==> src/rtl/pc_fetch.sv <==
// Instruction fetch stage: holds the PC, issues one memory request per instruction
// and hands the returned word to decode through a valid/ready handshake.
module pc_fetch #(
    parameter logic [31:0] RESET_PC = 32'h0000_0000
) (
    input  logic        clk,
    input  logic        reset,
    input  logic [31:0] nextPc,
    input  logic        pcWrite,
    output logic [31:0] pcOut,
    output logic [31:0] pcPlus4,
    output logic        imemReq,
    output logic [31:0] imemAddr,
    input  logic        imemReady,
    input  logic [31:0] imemRdata,
    output logic [31:0] instrOut,
    output logic        instrValid,
    input  logic        decodeReady,
    output logic        misaligned,
    output logic [31:0] fetchCount
);

    typedef enum logic [1:0] {S_REQ, S_HOLD, S_TRAP} state_t;

    state_t state;
    logic   accept;

    assign accept   = instrValid & decodeReady;
    assign pcPlus4  = pcOut + 32'd4;
    assign imemAddr = pcOut;
    // Gated by reset so no request leaks out while reset is held across several edges.
    assign imemReq  = (state == S_REQ) & ~reset;

    always_ff @(posedge clk) begin
        if (reset) begin
            state      <= S_REQ;
            pcOut      <= RESET_PC;
            instrOut   <= '0;
            instrValid <= 1'b0;
            misaligned <= 1'b0;
            fetchCount <= '0;
        end else begin
            case (state)
                S_REQ: begin
                    if (imemReady) begin
                        instrOut   <= imemRdata;
                        instrValid <= 1'b1;
                        state      <= S_HOLD;
                    end
                end
                S_HOLD: begin
                    if (accept) begin
                        instrValid <= 1'b0;
                        fetchCount <= fetchCount + 32'd1;
                        if (pcWrite && (nextPc[1:0] != 2'b00)) begin
                            misaligned <= 1'b1;
                            state      <= S_TRAP;
                        end else begin
                            if (pcWrite)
                                pcOut <= nextPc;
                            state <= S_REQ;
                        end
                    end
                end
                S_TRAP: ;
                default: state <= S_REQ;
            endcase
        end
    end

endmodule

==> config.mk <==
export PLATFORM = ihp-sg13g2
export DESIGN_NAME = pc_fetch
export DESIGN_NICKNAME = d
export VERILOG_FILES = /design/src/rtl/pc_fetch.sv
export SDC_FILE = /design/constraint.sdc
export NUM_CORES = 1
export LEC_CHECK = 0
export BUFFER_PORTS_ARGS = -buffer_cell sg13g2_buf_4
export CAP_MARGIN = 20
export CORE_UTILIZATION = 40
export CTS_CLUSTER_DIAMETER = 50
export DETAILED_ROUTE_END_ITERATION = 10
export PLACE_DENSITY_LB_ADDON = 0.12
export SLEW_MARGIN = 10
export SYNTH_ARGS = -nofsm -noshare
export SYNTH_HDL_FRONTEND = slang
export SYNTH_SLANG_ARGS = --single-unit
==> constraint.sdc <==
create_clock -name clk -period 3.4 [get_ports clk]
set_input_delay 0.34 -clock clk [delete_from_list [all_inputs] [get_ports clk]]
set_output_delay 0.34 -clock clk [all_outputs]
set_load 0.01 [all_outputs]
==> results by stage <==
Status:
- The flow ran to the end, but the final reports show violations.
- The final reports fail on max-fanout violations.

Logic synthesis:
- The most frequently used flop master after synthesis is dfrbpq_1.
- The commonest cells after synthesis are nand2_1, dfrbpq_1, a21oi_1.
- The cell with the most instances after synthesis is nand2_1.
- The cell count after synthesis came out at 581.
- The register bit count reported by yosys is 100.
- The cell taking the most area after synthesis is dfrbpq_1.
- In this run, distinct cell masters in the synthesized netlist total 32.
- The count of warnings emitted by yosys is 1.
- Dividing the synthesized area by the synthesized cell count gives 16.1 µm².
- The mapped netlist covers 9340 µm².
- The area share of the largest cell type after synthesis is 52.5%.
- The share of the Yosys chip area taken by registers is 52.5%.
- By area the synthesized netlist is led by dfrbpq_1, nand2_1, a21oi_1.

Final layout:
- The fraction of final layout cells with drive strength greater than 1 is 28.5%.
- From synthesis to final layout, the design area changed by 48.7%.
- The antenna diode instance count is 0.
- After routing the design area is 13900 µm².
- The post-layout net count is 963.
- The number of fillers in the final layout is 1216.

Clock tree:
- The H-tree level count is 4.
- The clock-pin transition on the worst setup and hold timing paths is 0.03 ns.
- The worst-case clock buffer depth is 2.
- TritonCTS built the clock tree.
- Buffers inserted during clock tree synthesis total 17.
- The number of resized instances in the post-cts repair step is 0.
- For the worst-skew pair, the clock arrives at the later sink with an insertion delay of 0.30 ns.
- Clock tree synthesis selected as its root buffer the cell buf_8.
- Buffers added to address setup during post-CTS repair amount to 0.
- For this design, the sink count on the clock tree is 100.
- Buffers inserted to repair hold after CTS numbered 0.

Critical path:
- Data arrives at the worst endpoint at 2.03 ns.
- At the worst endpoint, the required time is 3.06 ns.
- The terminus of the critical flop-to-flop path is imemAddr[25]$_SDFFE_PP0P_.
- The worst-case register-to-register setup slack is 1.71 ns.
- The startpoint-to-endpoint class of the critical path is flop to primary output.
- The biggest fanout along the worst timing path is 8.
- The worst register-to-register path has a depth of 8.
- STA classifies the critical path endpoint as a primary output.
- The critical path launch point type is a flop.
- In this run the critical register-to-register path is launched from state[1]$_SDFFE_PP0P_.

Die:
- The floorplan step set the die width to 188 µm.
- The core region is 23000 µm².
- After floorplanning, the core was divided into 40 placement rows.
- The area of the die is 35300 µm².
- For this configuration, the core starts out at a cell density of 40.6%.
- The number of primary I/O pins is 232.
- The flow inserted 0 tap cells.
- The floorplan step set the die height to 188 µm.

Detailed routing:
- The number of vias per cell is 5.00.
- The first detailed-routing pass ran for 4 iterations.
- Summing over every cut layer, the via total after detailed routing is 4523.
- The final layout contains routed wiring with a total length of 22100 µm.
- The first-iteration detailed-routing DRC count is 176.
- The number of antenna-violating nets in the routed design is 0.
- The DRC violation count after routing is 0.
- Dividing the detail-routed wire length by the instance count gives 24.4 µm.

Placed design:
- The global placer's final weighted congestion is 0.617.
- The cell area after placement is 13100 µm².
- Detailed placement ended at an HPWL of 18400 µm.
- The count of port buffers added during placement is 231.

Pwr:
- The relative contribution of the clock network to total power is 37.5%.
- Dividing total power by cell area gives a power density of 206 nW/µm².
- Net switching is 15.4% of the power.
- The maximum vdd drop is 0.00297 V.
- The switching power summed over all nets is 0.439 mW.
- Internal power comes to 2.42 mW.
- Sequential cells account for 57.2% of the total power.
- The part of the total power dissipated in combinational logic is 5.3%.
- For this design the static power due to leakage is 675 nW.

STA:
- The minimum clock period is 2.37 ns.
- On the final layout, the worst hold slack is 0.196 ns.
- Setup repair after global routing left no endpoint under its margin.
- For the pin with the worst max-slew slack, the measured transition is 0.574 ns.
- The max-fanout violation count is 1.
- On the final layout, the worst clock skew is 0.0101 ns.
- The post-route setup TNS is 0 ns.
- For this run, the top clock speed supported by timing is 0.422 GHz.
- The fraction of the cycle the final worst path needs is 69.8%.
- The number of hold-slack violations in the final timing report is 0.
- The final count of pins violating max slew came to 0.
- The worst slew slack as a fraction of its limit is 77.1%.
- The setup violation total in the final timing report is 0.

Hold path:
- The launch instance of the worst min-delay path is reset.
- The worst hold path passes through 2 cells.
- The path with the worst hold slack has its endpoint at instrOut[14]$_SDFFE_PP0P_.
- The type of the most critical hold path is input pin to flop.

Job:
- Max-cap violations in this run came to 0.

Global route:
- The initial antenna violation count came to 0.
- The combined global-route utilization of all metal layers is 8.40%.
- The final global-route overflow total is 0.
- The number of global-route vias before repair is 4858.
- The first global-routing pass estimated 34200 µm of wire.
- Entering global routing, the biggest net connects 17 pins.
final cells by class:
cell class	count	area, µm²	share of cell area (%)
Timing Repair Buffer	266	3610	26.0
Sequential cell	100	4900	35.3
Clock buffer	17	749	5.40
Inverter	8	43.5	0.314
Clock inverter	12	65.3	0.470
Tie cell	100	726	5.23
Multi-Input combinational cell	401	3800	27.4
cells by family after synthesis:
family | after synthesis | synth area share [%]
multiplexers | 2 | 0.389
buffers and inverters | 79 | 6.78
AND/OR/NAND/NOR | 264 | 24.3
other | 1 | 0.0777
XOR/XNOR | 50 | 7.77
flip-flops | 100 | 52.5
AO/OA/AOI/OAI | 85 | 8.26
flip-flops by register name, indices dropped and copies added, names as in the netlist:
name        flops
state           2
instrValid      1
imemAddr       32
misaligned      1
fetchCount     32
instrOut       32
per-layer routing:
| layer | vias to the layer above | wire length (µm) | GRT usage (%) |
|---|---|---|---|
| Metal4 | 0 | 98 | 0 |
| Metal3 | 16 | 10200 | 13.8 |
| Metal5 | - | 0 | 0 |
| Metal1 | 2485 | - | - |
| Metal2 | 2022 | 11700 | 20.5 |
power groups by stage:
stage	Clock [mW]	Combinational, mW	Sequential (mW)
after floorplan	0	0.0528	1.65
after global placement	0	0.149	1.65
after detailed placement	0	0.151	1.65
after CTS	1.10	0.151	1.64
after global routing	1.14	0.166	1.64
final	1.07	0.151	1.64
critical path, stage by stage (launching register included):
cell and delay, ns:
dfrbpq_1 0.26, and4_1 0.24, nand4_1 0.51, or4_1 0.37
nor3_2 0.11, xor2_1 0.13, buf_4 0.11
worst max-delay path by stage:
stage / cells after the start / start / slack (ns) / endpoint
global placement: 6 / imemAddr[2]$_SDFFE_PP0P_ / 1.39 / pcPlus4[23]
global route: 6 / imemAddr[2]$_SDFFE_PP0P_ / 0.84 / pcPlus4[23]
detailed placement: 6 / imemAddr[4]$_SDFFE_PP0P_ / 1.33 / pcPlus4[23]
finish: 6 / imemAddr[2]$_SDFFE_PP0P_ / 1.03 / pcPlus4[23]
floorplan: 9 / imemAddr[2]$_SDFFE_PP0P_ / 1.82 / pcPlus4[23]
CTS: 6 / imemAddr[4]$_SDFFE_PP0P_ / 0.99 / pcPlus4[23]
metrics by stage:
step           setup slack (ns)  utilization, %  instances  total power, mW
2_1_floorplan              1.82               -        680             1.71
3_5_place_dp               1.33            56.8        875             1.80
3_3_place_gp               1.39            56.8        875             1.80
4_1_cts                   0.990            60.4        904             2.88
5_1_grt                   0.843            60.4        904             2.95
6_report                   1.03            60.4        904             2.86
cell usage in the layout (no fill, tap or decap), types with 3 or more instances in the layout:
cell	n
tiehi	100
and3_1	6
inv_1	20
buf_16	16
nor2_1	32
nor3_1	3
dfrbpq_1	100
nor4_2	3
buf_4	231
xor2_1	25
and4_1	5
a21oi_1	75
nor3_2	4
or2_1	3
and2_1	7
or3_1	9
xnor2_1	25
nand2_1	149
nand4_1	15
nand3_1	17
o21ai_1	10
buf_1	35
Power figures use the tool's default switching activity.
